===== src/rtl/instr_sequencer.sv =====
// instr_sequencer: multicycle control FSM for the 9-bit miniMips core.
// Fetches from the instruction ROM and holds the word for the decoder.
// Sequences FETCH -> DECODE -> EXEC -> (MEM) -> WB and updates the PC.
// Drives the data-memory handshake and the register-file write strobe.
// Optional build macro SEQ_PERF_CNT_EN adds saturating cycle/instruction
// counters on the cycle_cnt / instr_cnt ports.
module instr_sequencer #(
    parameter int PC_W        = 10,
    parameter int START_ADDR  = 0,
    parameter int PROG_END    = 1023,
    parameter int MEM_TIMEOUT = 15
) (
    input  logic            clk,
    input  logic            reset,
    input  logic            start,
    input  logic [8:0]      instr_in,
    input  logic            dec_write_en,
    input  logic            dec_mem_read,
    input  logic            dec_mem_write,
    input  logic            branch_taken,
    input  logic [PC_W-1:0] branch_target,
    input  logic            mem_ready,
    output logic [PC_W-1:0] pc,
    output logic [8:0]      instr_q,
    output logic            reg_we,
    output logic            mem_req,
    output logic            mem_we,
    output logic            busy,
    output logic            done,
    output logic            mem_err
`ifdef SEQ_PERF_CNT_EN
    ,
    output logic [15:0]     cycle_cnt,
    output logic [15:0]     instr_cnt
`endif
);

    typedef enum logic [2:0] {
        S_IDLE,
        S_FETCH,
        S_DECODE,
        S_EXEC,
        S_MEM,
        S_WB,
        S_HALT
    } state_e;

    // The wait counter only ever reaches MEM_TIMEOUT-1.
    localparam int                CNT_W    = (MEM_TIMEOUT > 1) ? $clog2(MEM_TIMEOUT) : 1;
    localparam logic [CNT_W-1:0]  CNT_LAST = CNT_W'(MEM_TIMEOUT - 1);
    localparam logic [PC_W-1:0]   PC_START = PC_W'(START_ADDR);
    localparam logic [PC_W-1:0]   PC_LAST  = PC_W'(PROG_END);

    state_e            state_q, state_d;
    logic [PC_W-1:0]   pc_q, pc_d;
    logic [8:0]        instr_d;
    logic [CNT_W-1:0]  cnt_q, cnt_d;
    logic              br_q, br_d;
    logic [PC_W-1:0]   tgt_q, tgt_d;
    logic              done_q, done_d;
    logic              err_q, err_d;

    // State and datapath registers.
    // NOTE: sequential state uses non-blocking assignments only, so every
    // register samples the pre-edge value of every other register.
    always_ff @(posedge clk or posedge reset) begin
        if (reset) begin
            state_q <= S_IDLE;
            pc_q    <= PC_START;
            instr_q <= '0;
            cnt_q   <= '0;
            br_q    <= 1'b0;
            tgt_q   <= '0;
            done_q  <= 1'b0;
            err_q   <= 1'b0;
        end else begin
            state_q <= state_d;
            pc_q    <= pc_d;
            instr_q <= instr_d;
            cnt_q   <= cnt_d;
            br_q    <= br_d;
            tgt_q   <= tgt_d;
            done_q  <= done_d;
            err_q   <= err_d;
        end
    end

    // Next-state logic plus the Moore-style strobes decoded from the state.
    // NOTE: every signal written here gets a default first; a path that
    // leaves one unassigned would infer a latch.
    always_comb begin
        state_d = state_q;
        pc_d    = pc_q;
        instr_d = instr_q;
        cnt_d   = cnt_q;
        br_d    = br_q;
        tgt_d   = tgt_q;
        done_d  = done_q;
        err_d   = err_q;
        reg_we  = 1'b0;
        mem_req = 1'b0;
        mem_we  = 1'b0;
        busy    = 1'b1;

        case (state_q)
            S_IDLE: begin
                busy = 1'b0;
                if (start) begin
                    pc_d    = PC_START;
                    state_d = S_FETCH;
                end
            end
            S_FETCH: begin
                instr_d = instr_in;
                state_d = S_DECODE;
            end
            S_DECODE: begin
                state_d = S_EXEC;
            end
            S_EXEC: begin
                // Branch inputs are only trusted here; capture them for WB.
                br_d  = branch_taken;
                tgt_d = branch_target;
                if (dec_mem_read || dec_mem_write) begin
                    cnt_d   = '0;
                    state_d = S_MEM;
                end else begin
                    state_d = S_WB;
                end
            end
            S_MEM: begin
                mem_req = 1'b1;
                mem_we  = dec_mem_write;
                if (mem_ready) begin
                    state_d = S_WB;
                end else if (cnt_q == CNT_LAST) begin
                    // Abort without write-back; pc stays on the faulting op.
                    err_d   = 1'b1;
                    state_d = S_HALT;
                end else begin
                    cnt_d = cnt_q + 1'b1;
                end
            end
            S_WB: begin
                reg_we = dec_write_en;
                if (pc_q == PC_LAST) begin
                    done_d  = 1'b1;
                    state_d = S_HALT;
                end else begin
                    pc_d    = br_q ? tgt_q : pc_q + 1'b1;
                    state_d = S_FETCH;
                end
            end
            S_HALT: begin
                busy = 1'b0;
                if (start) begin
                    done_d  = 1'b0;
                    err_d   = 1'b0;
                    pc_d    = PC_START;
                    state_d = S_FETCH;
                end
            end
            default: begin
                busy    = 1'b0;
                state_d = S_IDLE;
            end
        endcase
    end

    assign pc      = pc_q;
    assign done    = done_q;
    assign mem_err = err_q;

`ifdef SEQ_PERF_CNT_EN
    logic        start_ok;
    logic        in_wb;
    logic [15:0] cyc_q, cyc_d;
    logic [15:0] ins_q, ins_d;

    assign start_ok = start && (state_q == S_IDLE || state_q == S_HALT);
    assign in_wb    = (state_q == S_WB);

    // Saturating counters; busy is low in HALT so they hold there.
    always_comb begin
        cyc_d = cyc_q;
        ins_d = ins_q;
        if (start_ok) begin
            cyc_d = '0;
            ins_d = '0;
        end else begin
            if (busy && cyc_q != 16'hFFFF) cyc_d = cyc_q + 1'b1;
            if (in_wb && ins_q != 16'hFFFF) ins_d = ins_q + 1'b1;
        end
    end

    // Counter registers.
    always_ff @(posedge clk or posedge reset) begin
        if (reset) begin
            cyc_q <= '0;
            ins_q <= '0;
        end else begin
            cyc_q <= cyc_d;
            ins_q <= ins_d;
        end
    end

    assign cycle_cnt = cyc_q;
    assign instr_cnt = ins_q;
`else
    // Counters not built: no extra ports or state.
`endif

endmodule


===== config.mk =====
export PLATFORM = asap7
export DESIGN_NAME = instr_sequencer
export DESIGN_NICKNAME = d
export VERILOG_FILES = /design/src/rtl/instr_sequencer.sv
export SDC_FILE = /design/constraint.sdc
export NUM_CORES = 1
export LEC_CHECK = 0
export ABC_AREA = 1
export BUFFER_PORTS_ARGS = -buffer_cell BUFx2_ASAP7_75t_R
export CAP_MARGIN = 20
export CELL_PAD_IN_SITES_DETAIL_PLACEMENT = 0
export CELL_PAD_IN_SITES_GLOBAL_PLACEMENT = 1
export CORE_ASPECT_RATIO = 0.9
export CORE_MARGIN = 1.5
export CORE_UTILIZATION = 35
export CORNER = WC
export DETAILED_ROUTE_END_ITERATION = 12
export GPL_TIMING_DRIVEN = 1
export MAX_ROUTING_LAYER = M5
export PLACE_DENSITY_LB_ADDON = 0.1
export SYNTH_ARGS = -nofsm -noshare
export SYNTH_HDL_FRONTEND = slang
export SYNTH_SLANG_ARGS = --single-unit

===== constraint.sdc =====
# times in ps, capacitances in fF
create_clock -name clk -period 520 [get_ports clk]
set_input_delay 26 -clock clk [delete_from_list [all_inputs] [get_ports clk]]
set_output_delay 26 -clock clk [all_outputs]
set_load 1 [all_outputs]

# Word level (Yosys, flattened, before mapping)
# Index checks and enable logic that the tools add are counted.
op_classes:
  bitwise_logic: 0
  n_mux: 24
  n_shift: 0
  n_reduce_logical: 13
  n_eq_ne: 17
  n_addsub: 2
  multipliers: 0
  order_cmp: 0
  div: 0
ops:
  columns: ["cell", "count"]
  rows:
  - ["$mux 10", 3]
  - ["$pmux 10 s2", 1]
  - ["$pmux 3 s6", 1]
  - ["$ne 2x2->1 const B", 7]
  - ["$mux 3", 4]
  - ["$mux 4", 3]
  - ["$add 10x1->10 const B", 1]
  - ["$eq 10x10->1 const B", 1]
  - ["$eq 3x3->1 const B", 3]
  - ["$mux 1", 9]
  - ["$pmux 4 s2", 1]
  - ["$reduce_and 4->1", 2]
  - ["$reduce_bool 2->1", 4]
  - ["$eq 3x2->1 const B", 2]
  - ["$reduce_and 3->1", 2]
  - ["$reduce_or 5->1", 1]
  - ["$add 4x1->4 const B", 1]
  - ["$eq 4x4->1 const B", 1]
  - ["$pmux 1 s2", 2]
  - ["$eq 3x1->1 const B", 1]
  - ["$logic_not 3->1", 1]
  - ["$ne 3x3->1 const B", 1]
  - ["$ne 2x1->1 const B", 1]
  - ["$reduce_and 2->1", 1]
  - ["2 further kinds", 2]
word_totals:
  mem_bits_ro: 0
  output_inout_bits: 25
  word_cells: 64
  regBits: 39
  latchBits: 0
  mem_count: 0
  ramBits: 0

# Depth between registers and ports, before layout
# Gate-level depths: netlist of run 1.
depth:
  depth_word: 4
  depth_mapped: 7
  mapped_depth_nobuf: 7

# Worst setup path before layout of run 1
# Ideal clock, no wire load.
synth_timing:
  kind: "register to register"
  startpoint: "register pc_q[0], in the netlist pc[0]"
  endpoint: "register pc_q[3], in the netlist pc[3]"
  arrival_time_ps: 378.3
  setup_ps: 35.7
  path_slack_ps: 106.0
  path_stages_with_launch: 8
  synth_period_minus_slack_ps: 414.0
  required_ps: 484.3
  n_path_buf: 1
  cell_sequence: "DFFASRHQNx1 > NOR2x2 > NAND2x2 > NOR3x2 > AOI21x1 > BUFx6f > OAI21x1 > NAND2x2"
synth_between:
  elab_chain_len: 4
synth_rtl:
  columns: ["element", "line", "source"]
  rows:
  - ["start: declaration", "55", "logic [PC_W-1:0] pc_q, pc_d;"]
  - ["start signal: assignment", "78", "pc_q <= pc_d;"]
  - ["$add 10x1->10", "150", "pc_d = br_q ? tgt_q : pc_q + 1'b1;"]
  - ["$mux 10", "150", null]
  - ["$mux 10", "146", "if (pc_q == PC_LAST) begin"]
  - ["$pmux 10 s2", "105", "case (state_q)"]
# Parallel ways exist; a longest one is shown, timed or not. The select of a mux whose other input is x is not followed.
# A chain may end at the register's enable or synchronous reset.

# Worst setup path in the final report of run 1
layout_timing:
  startpoint: "register pc_q[1], in the netlist pc[1]"
  endpoint: "register pc_q[3], in the netlist pc[3]"
# The elaborated chain is that of the path after synthesis.

==> flow_results.org, run 1 <==
** Status
- Run status :: finished clean

** Pwr
- The completed layout was analyzed and its total power is 0.3392 mW.
- The analysis attributes to cell leakage a power of 464.7 nW.
- Total power density per cell area :: 7358 nW/um^2
- Across the VDD grid, the largest voltage drop is 2.362 mV.

** Route
- The first detailed-routing pass ran for 2 iterations.
- Residual DRC :: 0
- Signal routing reaches up to M5.
- The routed layout has 2543 vias.
- The detailed router finished its first iteration with 50 violations.
- The detail route stage leaves a number of antenna-violating nets equal to 0.
- Amount of wire on M4 after detailed routing :: 48 um
- For this block, wires on M2 add up to 319 um.
- Wires add up to 698 um.
- After detailed routing, the average wire length per cell comes to 1.491 um.
- Via density per instance :: 5.434
- The routed design uses 306 um of M3 wire.

** Synth
- After Yosys synthesis, full adders, half adders and majority gates account for 0% of the synthesized area.
- Among all cell types in the netlist, the one instantiated most often is DFFASRHQNx1_ASAP7_75t_R.
- Of all flip-flops after synthesis, the portion carrying an async set or reset was 100.0%.
- Xor-xnor portion of the synthesized cell area :: 2.295%
- Yosys attributes the largest share of cell area to DFFASRHQNx1_ASAP7_75t_R 42%, OAI21x1_ASAP7_75t_R 11%, NOR2x1_ASAP7_75t_R 9.5%.
- Summing the areas of all and, or, nand and nor instances in the mapped netlist gives 24.78% of the synthesized area.
- By area, the combinational part of the netlist is dominated by simple AND/OR/NAND/NOR gates.
- For this run, the number of Yosys warnings is 1.
- Register area share after synthesis :: 42.30%
- Synth cell count leaders :: 39 x DFFASRHQNx1_ASAP7_75t_R, 38 x NOR2x1_ASAP7_75t_R, 37 x INVx1_ASAP7_75t_R
- The biggest area contributor in the post-synthesis netlist is DFFASRHQNx1_ASAP7_75t_R.
- The cell area that synthesis handed to floorplanning was 34.95 um^2.
- Counting every instance in the synthesized netlist gives 259.
- Post-synth top flop :: DFFASRHQNx1_ASAP7_75t_R
- Flops & latches, synth :: 39
- Fraction of the mapped netlist area in compound gates :: 22.61%
- After synthesis, the mean cell area works out to 0.1349 um^2.
- Top-area cell type share of the netlist area :: 42.30%
- The netlist uses 28 different library cells.

** CTS
- After clock tree synthesis, the clock-pin slew on the worst setup and hold paths is 60 ps.
- Clock latency on the worst-skew pair, taken at its later pin, is 79 ps.
- CTS tree :: done
- Total of cells resized after clock tree synthesis :: 0
- Number of buffers on the longest clock path :: 2
- Count of clock tree sinks :: 39
- The clock tree synthesis step divided the H-tree into 2 levels.
- In this run the clock root is driven by a BUFx2_ASAP7_75t_R.
- The number of clock buffers added by TritonCTS is 5.

** Finish
- Area added between synthesis and finish :: 31.92%
- The net count of the finished layout is 427.
- The number of antenna diodes in the final layout is 0.
- Fraction of layout cells with a size suffix above 1 :: 36.75%
- In the final layout, flip-flops and latches occupy 14.78 um^2.
- Fillcell total :: 573
- Post-route cell area :: 46.10 um^2
- In the final layout, the multi-input gates occupy 17.36 um^2.

** GRT
- The first global-routing pass estimated 1187 um of wire.
- Overflow after GRT :: 0
- Global routing consumed, over all layers together, 6.945% of the routing resources.
- Entering global routing, the biggest net connects 27 pins.
- The number of global-route vias before repair is 2541.

** Critical path
- STA classifies the critical path startpoint as a register.
- Slowest cell on the critical path :: DFFASRHQNx1_ASAP7_75t_R
- Critical path's most frequent cell :: NAND2x2_ASAP7_75t_R
- Worst stage delay on the critical path :: 128 ps
- Data on the critical path arrives at its endpoint at 515 ps.
- Endpoint kind of the worst setup timing path :: register
- In this run the worst path has a maximum fanout of 7.
- Data on the critical path is required at its endpoint by 579 ps.
- The number of buffers and inverters on the critical path is 1.
- Cell chain of the critical path :: NOR2x2, NAND2x2, NOR3x2, AOI21x1, BUFx6f, OAI21x1, NAND2x2
- The kind of cell with the highest combined delay along the critical path is simple AND/OR/NAND/NOR gates.
- Category of the most critical setup path :: reg2reg

** Placed design
- Global placement routability congestion :: 0.5422
- Summed over all nets, the half-perimeter wirelength after detailed placement is 538.9 um.
- Post-detailed-placement cell area :: 42.37 um^2
- The count of buffers added on input and output ports is 51.

** Floorplan
- Measured along the x axis, the die boundary spans 13.53 um.
- Placeable core region :: 96.17 um^2
- For this configuration, the core starts out at a cell density of 36.34%.
- After floorplanning, the core was divided into 34 placement rows.
- The die covers 168.9 um^2.
- Total I/O pin count :: 52
- In this run the vertical extent of the chip is 12.48 um.

** Timing
- Time the worst path needs with I/O delays and setup :: 456.0 ps
- Maximum clock frequency :: 2.193 GHz
- For the final routed database, the setup TNS stands at 0 ps.
- Slew margin rel. :: 43.69%
- Clock Skews :: 8.132 ps
- In the finished design, the share of the clock period the worst path needs comes to 87.69%.
- Setup violations remaining at the end of the flow were counted as 0.
- Unrepaired setup endpoints after global routing :: false
- Slew at the pin with the worst max-slew slack :: 180.2 ps
- The number of endpoints with negative hold slack in the final report came to 0.
- Number of pins with negative max-slew slack in the final report :: 0

** Job
- Max-cap violations in this run came to 0.

** Worst hold path
- Class of the most critical hold timing path :: in2async
-- flip-flops by register name, indices dropped and copies added (netlist names) --
signal and cells:
pc 10, cnt_q 4, done 1, state_q 3, tgt_q 10, br_q 1
mem_err 1, instr_q 9
-- metal layers --
layer,global-route usage (%),vias to the layer above
M1,-,1058
M5,1.333,0
M6,-,0
M2,13.12,1368
M3,9.707,90
M7,-,-
M4,1.988,27
-- tightest hold or removal path, stage by stage --
cell and delay (ps):
BUFx2_ASAP7_75t_R 23, BUFx2_ASAP7_75t_R 28, INVx2_ASAP7_75t_R 70
-- repair_timing --
| item | CTS | global route |
|---|---|---|
| setup buffers | 0 | 0 |
| hold buffers | 44 | 0 |
| hold endpoints to repair | 49 | 0 |
-- placed cells by master (no fill, tap or decap), types with 3 or more instances in the layout --
master,n
INVx3_ASAP7_75t_R,3
XOR2x2_ASAP7_75t_R,4
AND2x2_ASAP7_75t_R,7
TIEHIx1_ASAP7_75t_R,39
AOI21x1_ASAP7_75t_R,8
INVx2_ASAP7_75t_R,5
AND3x1_ASAP7_75t_R,8
INVx1_ASAP7_75t_R,36
NAND3x1_ASAP7_75t_R,4
OA21x2_ASAP7_75t_R,4
DFFASRHQNx1_ASAP7_75t_R,39
OAI21x1_ASAP7_75t_R,32
NAND2x1_ASAP7_75t_R,19
AO21x1_ASAP7_75t_R,25
NAND2x2_ASAP7_75t_R,4
NOR2x1_ASAP7_75t_R,38
AOI211x1_ASAP7_75t_R,3
OR2x2_ASAP7_75t_R,3
BUFx2_ASAP7_75t_R,109
-- cell type report --
| cell class | instances | area share, % |
|---|---|---|
| Clock inverter | 2 | 0.3479 |
| Clock buffer | 5 | 0.7906 |
| Multi-Input combinational cell | 167 | 37.67 |
| Tap cell | 68 | 4.301 |
| Sequential cell | 39 | 32.07 |
| Inverter | 43 | 4.364 |
| Tie cell | 39 | 3.700 |
| Timing Repair Buffer | 105 | 16.76 |
-- cell families after synthesis --
group / Yosys count
and+or+nand+nor: 89
DFF: 39
xor gates and xnor gates: 5
AOI/OAI and AO/OA: 73
other: 1
buffers and inverters: 52
-- stage by stage --
stage	setup slack, ps	util (%)	hold WS [ps]	instances
floorplan	106.0	-	36.60	297
global placement	70.48	44.06	62.15	417
detailed placement	62.81	44.06	62.70	417
CTS	60.41	47.94	5.621	468
global route	44.27	47.94	7.252	468
finish	63.99	47.94	5.273	468
-- path summary, 6_finish.rpt --
kind,from,cells after the start,to,slack [ps]
min in group clk,instr_in[1],4,instr_q[1]$_DFFE_PP0P_,17
worst min-delay path,reset,3,instr_q[0]$_DFFE_PP0P_,5
worst max register to register,pc[1]$_DFFE_PP0P_,7,pc[3]$_DFFE_PP0P_,64
worst max-delay path,pc[1]$_DFFE_PP0P_,7,pc[3]$_DFFE_PP0P_,64
max in group asynchronous,reset,4,pc[2]$_DFFE_PP0P_,362
worst min register to register,mem_err$_DFFE_PP0P_,1,mem_err$_DFFE_PP0P_,82
-- where the power goes --
part / switching [mW] / leakage [nW] / internal (mW)
clock: 0.0236 / 7.19 / 0.00926
sequential: 0.0286 / 83.0 / 0.100
combinational: 0.0936 / 374 / 0.0835
total: 0.146 / 465 / 0.193
Power figures use the tool's default switching activity.
==> run 2, diff against run 1 <==
--- a/config.mk
+++ b/config.mk
@@ -12,12 +12,12 @@
 export CELL_PAD_IN_SITES_GLOBAL_PLACEMENT = 1
 export CORE_ASPECT_RATIO = 0.9
 export CORE_MARGIN = 1.5
-export CORE_UTILIZATION = 35
+export CORE_UTILIZATION = 44
 export CORNER = WC
 export DETAILED_ROUTE_END_ITERATION = 12
 export GPL_TIMING_DRIVEN = 1
 export MAX_ROUTING_LAYER = M5
-export PLACE_DENSITY_LB_ADDON = 0.1
+export PLACE_DENSITY_LB_ADDON = 0.05
 export SYNTH_ARGS = -nofsm -noshare
 export SYNTH_HDL_FRONTEND = slang
 export SYNTH_SLANG_ARGS = --single-unit
==> run 2 against run 1 <==
  * Core utilization rose by 13 points
  * Setup slack got worse by 19 ps
  * Register-to-register slack got worse by 3 ps
  * Power fell by 0.23%
  * Largest power group unchanged
==> flow_results.org, run 2 (synthesis results as in run 1) <==
** Placed design
- Detailed-placement wirelength estimate :: 520.7 um (was 538.9 um)
- Global placement routability congestion :: 0.5643 (was 0.5422)
- The quantity of I/O buffers inserted on ports was 51 (unchanged).
- The cell area after placement came to 42.14 um^2 (was 42.37 um^2).

** Critical path
- The type of element launching the critical path is a register (unchanged).
- Worst Reg-to-Reg Cells :: 7 (unchanged)
- The critical path capture point type was an output pin (was register).
- Required time reported for the critical path endpoint :: 494 ps (was 579 ps)
- The reg2reg setup slack is 61 ps (was 64 ps).
- CP Max Fanout :: 7 (unchanged)
- Arr. time, crit path :: 449 ps (was 515 ps)
- Category of the most critical setup path :: reg2out (was reg2reg)

** CTS
- The number of clock sinks is 39 (unchanged).
- Cts bufs inserted :: 5 (unchanged)
- The later-pin clock latency in the skew report is 80 ps (was 79 ps).
- Count of hold buffers inserted by post-cts repair :: 44 (unchanged)
- The number of resized instances in the post-cts repair step is 0 (unchanged).
- Number of buffers on the longest clock path :: 2 (unchanged)
- The number of levels the H-tree was split into came to 2 (unchanged).
- Clock slew at reported path FFs :: 59 ps (was 60 ps)
- CTS tree :: done (unchanged)
- The post-CTS setup repair buffer count was 0 (unchanged).
- CTS Root Buffer Type :: BUFx2_ASAP7_75t_R (unchanged)

** Route
- The total number of vias was 2585 (was 2543).
- The detailed-routing iteration count for the pre-antenna-repair pass is 3 (was 2).
- Average routed wire per standard cell :: 1.454 um (was 1.491 um)
- The length of routed M3 wiring was 297 um (was 306 um).
- The average via count per standard cell is 5.620 (was 5.434).
- Post-detailed-route count of antenna-violating nets :: 0 (unchanged)
- The wire length on M2 is 285 um (was 319 um).
- Violation count after the first detailed-routing iteration :: 88 (was 50)
- The length of routed M4 wiring was 61 um (was 48 um).
- DRT Wirelength :: 669 um (was 698 um)
- The remaining routing DRC violations is 0 (unchanged).

** Pwr
- The power per standard cell area is 7379 nW/um^2 (was 7358 nW/um^2).
- Leakage component of the power :: 464.7 nW (unchanged)
- Maximum vdd ir drop :: 1.892 mV (was 2.362 mV)

** Timing
- The number of endpoints with negative hold slack in the final report came to 0 (unchanged).
- Unrepaired setup endpoints after global routing :: false (unchanged)
- Number of pins with negative max-slew slack in the final report :: 0 (unchanged)
- The headroom to the max-slew limit came to 41.71% (was 43.69%).
- The post-layout minimum cycle time came to 474.6 ps (was 456.0 ps).
- The count of final setup violators is 0 (unchanged).
- Maximum clock frequency :: 2.107 GHz (was 2.193 GHz)
- Final critical-path share of the clock period :: 91.26% (was 87.69%)
- The total negative slack for setup checks came to 0 ps (unchanged).
- The transition time of the tightest slew-check pin came to 186.5 ps (was 180.2 ps).
- Clock Skews :: 8.523 ps (was 8.132 ps)

** Finish
- Most frequent cells in the layout: 109 x BUFx2_ASAP7_75t_R, 39 x DFFASRHQNx1_ASAP7_75t_R, 39 x TIEHIx1_ASAP7_75t_R, 38 x NOR2x1_ASAP7_75t_R, 36 x INVx1_ASAP7_75t_R (unchanged).
- Post-route cell area :: 45.87 um^2 (was 46.10 um^2)
- # diodes :: 0 (unchanged)
- The area added between synthesis and finish is 31.25% (was 31.92%).
- Net count of the finished layout :: 427 (unchanged)
- Most common cell after layout, fill and taps aside :: BUFx2_ASAP7_75t_R (unchanged)
- The share of final-layout standard cells stronger than drive strength 1 came to 36.75% (unchanged).

** GRT
- Gr usage total :: 7.874% (was 6.945%)
- Overflow after GRT :: 0 (unchanged)
- First-pass GRT wire length :: 1151 um (was 1187 um)
- Via count of the first global-routing pass :: 2578 (was 2541)
- The largest net degree at the start of global routing was 29 (was 27).

** Worst hold path
- The type of the worst min-delay path is in2async (unchanged).

** Job
- # Max-Cap Violations :: 0 (unchanged)

** Floorplan
- The count of boundary I/O pins was 52 (unchanged).
- The horizontal die dimension is 12.39 um (was 13.53 um).
- Die height :: 11.46 um (was 12.48 um)
- Placeable core region :: 75.67 um^2 (was 96.17 um^2)
- Die ar. :: 142.0 um^2 (was 168.9 um^2)
- The initial core utilization came to 46.18% (was 36.34%).
- Number of core rows :: 30 (was 34)

** Status
- Run status: finished clean (unchanged).
==> run 2: cell counts in the layout (fill, tap and decap cells not counted) <==
Identical to the previous run, type by type.
==> run 2: worst max-delay path, cell delays in order (launching register included) <==
cell and delay [ps]:
DFFASRHQNx1_ASAP7_75t_R 134, INVx3_ASAP7_75t_R 35, AND3x1_ASAP7_75t_R 75, BUFx2_ASAP7_75t_R 60, AND2x2_ASAP7_75t_R 36, BUFx2_ASAP7_75t_R 27
==> run 2: routing by layer <==
| metal | vias to the layer above | part of all wire [%] | GRT usage (%) |
|---|---|---|---|
| M6 | 0 | 0 | - |
| M5 | 0 | 3.6 | 1.644 |
| M7 | - | 0 | - |
| M4 | 30 | 9.1 | 2.781 |
| M3 | 113 | 44 | 10.98 |
| M1 | 1058 | - | - |
| M2 | 1384 | 43 | 14.40 |
==> run 2: final cells by class <==
type	count	area, um^2
Fill cell	450	29.80
Multi-Input combinational cell	167	17.36
Sequential cell	39	14.78
Timing Repair Buffer	105	7.727
Inverter	43	2.012
Tap cell	60	1.750
Tie cell	39	1.706
Clock buffer	5	0.3645
Clock inverter	2	0.1604
==> run 2: path summary, 6_finish.rpt <==
kind,start,end
worst max-delay path,state_q[2]$_DFFE_PP0P_,mem_we
worst min-delay path,reset,cnt_q[1]$_DFFE_PP0P_
worst max register to register,pc[1]$_DFFE_PP0P_,pc[3]$_DFFE_PP0P_
worst min register to register,mem_err$_DFFE_PP0P_,mem_err$_DFFE_PP0P_
max in group asynchronous,reset,pc[7]$_DFFE_PP0P_
min in group clk,branch_target[7],tgt_q[7]$_DFFE_PP0P_
==> run 2: through the flow <==
step	hold WS (ps)	setup WS (ps)	total power, mW	utilization [%]	instances
global placement	62.10	71.78	0.3036	55.68	409
CTS	6.319	43.76	0.3406	60.62	460
finish	3.329	45.45	0.3384	60.62	460
global route	4.294	22.25	0.3554	60.62	460
detailed placement	62.38	62.60	0.3046	55.68	409
floorplan	36.60	106.0	0.2687	-	297
==> run 2: power breakdown <==
part	switching, mW	internal, mW
Clock	0.0234	0.00924
Combinational	0.0944	0.0832
Sequential	0.0277	0.100
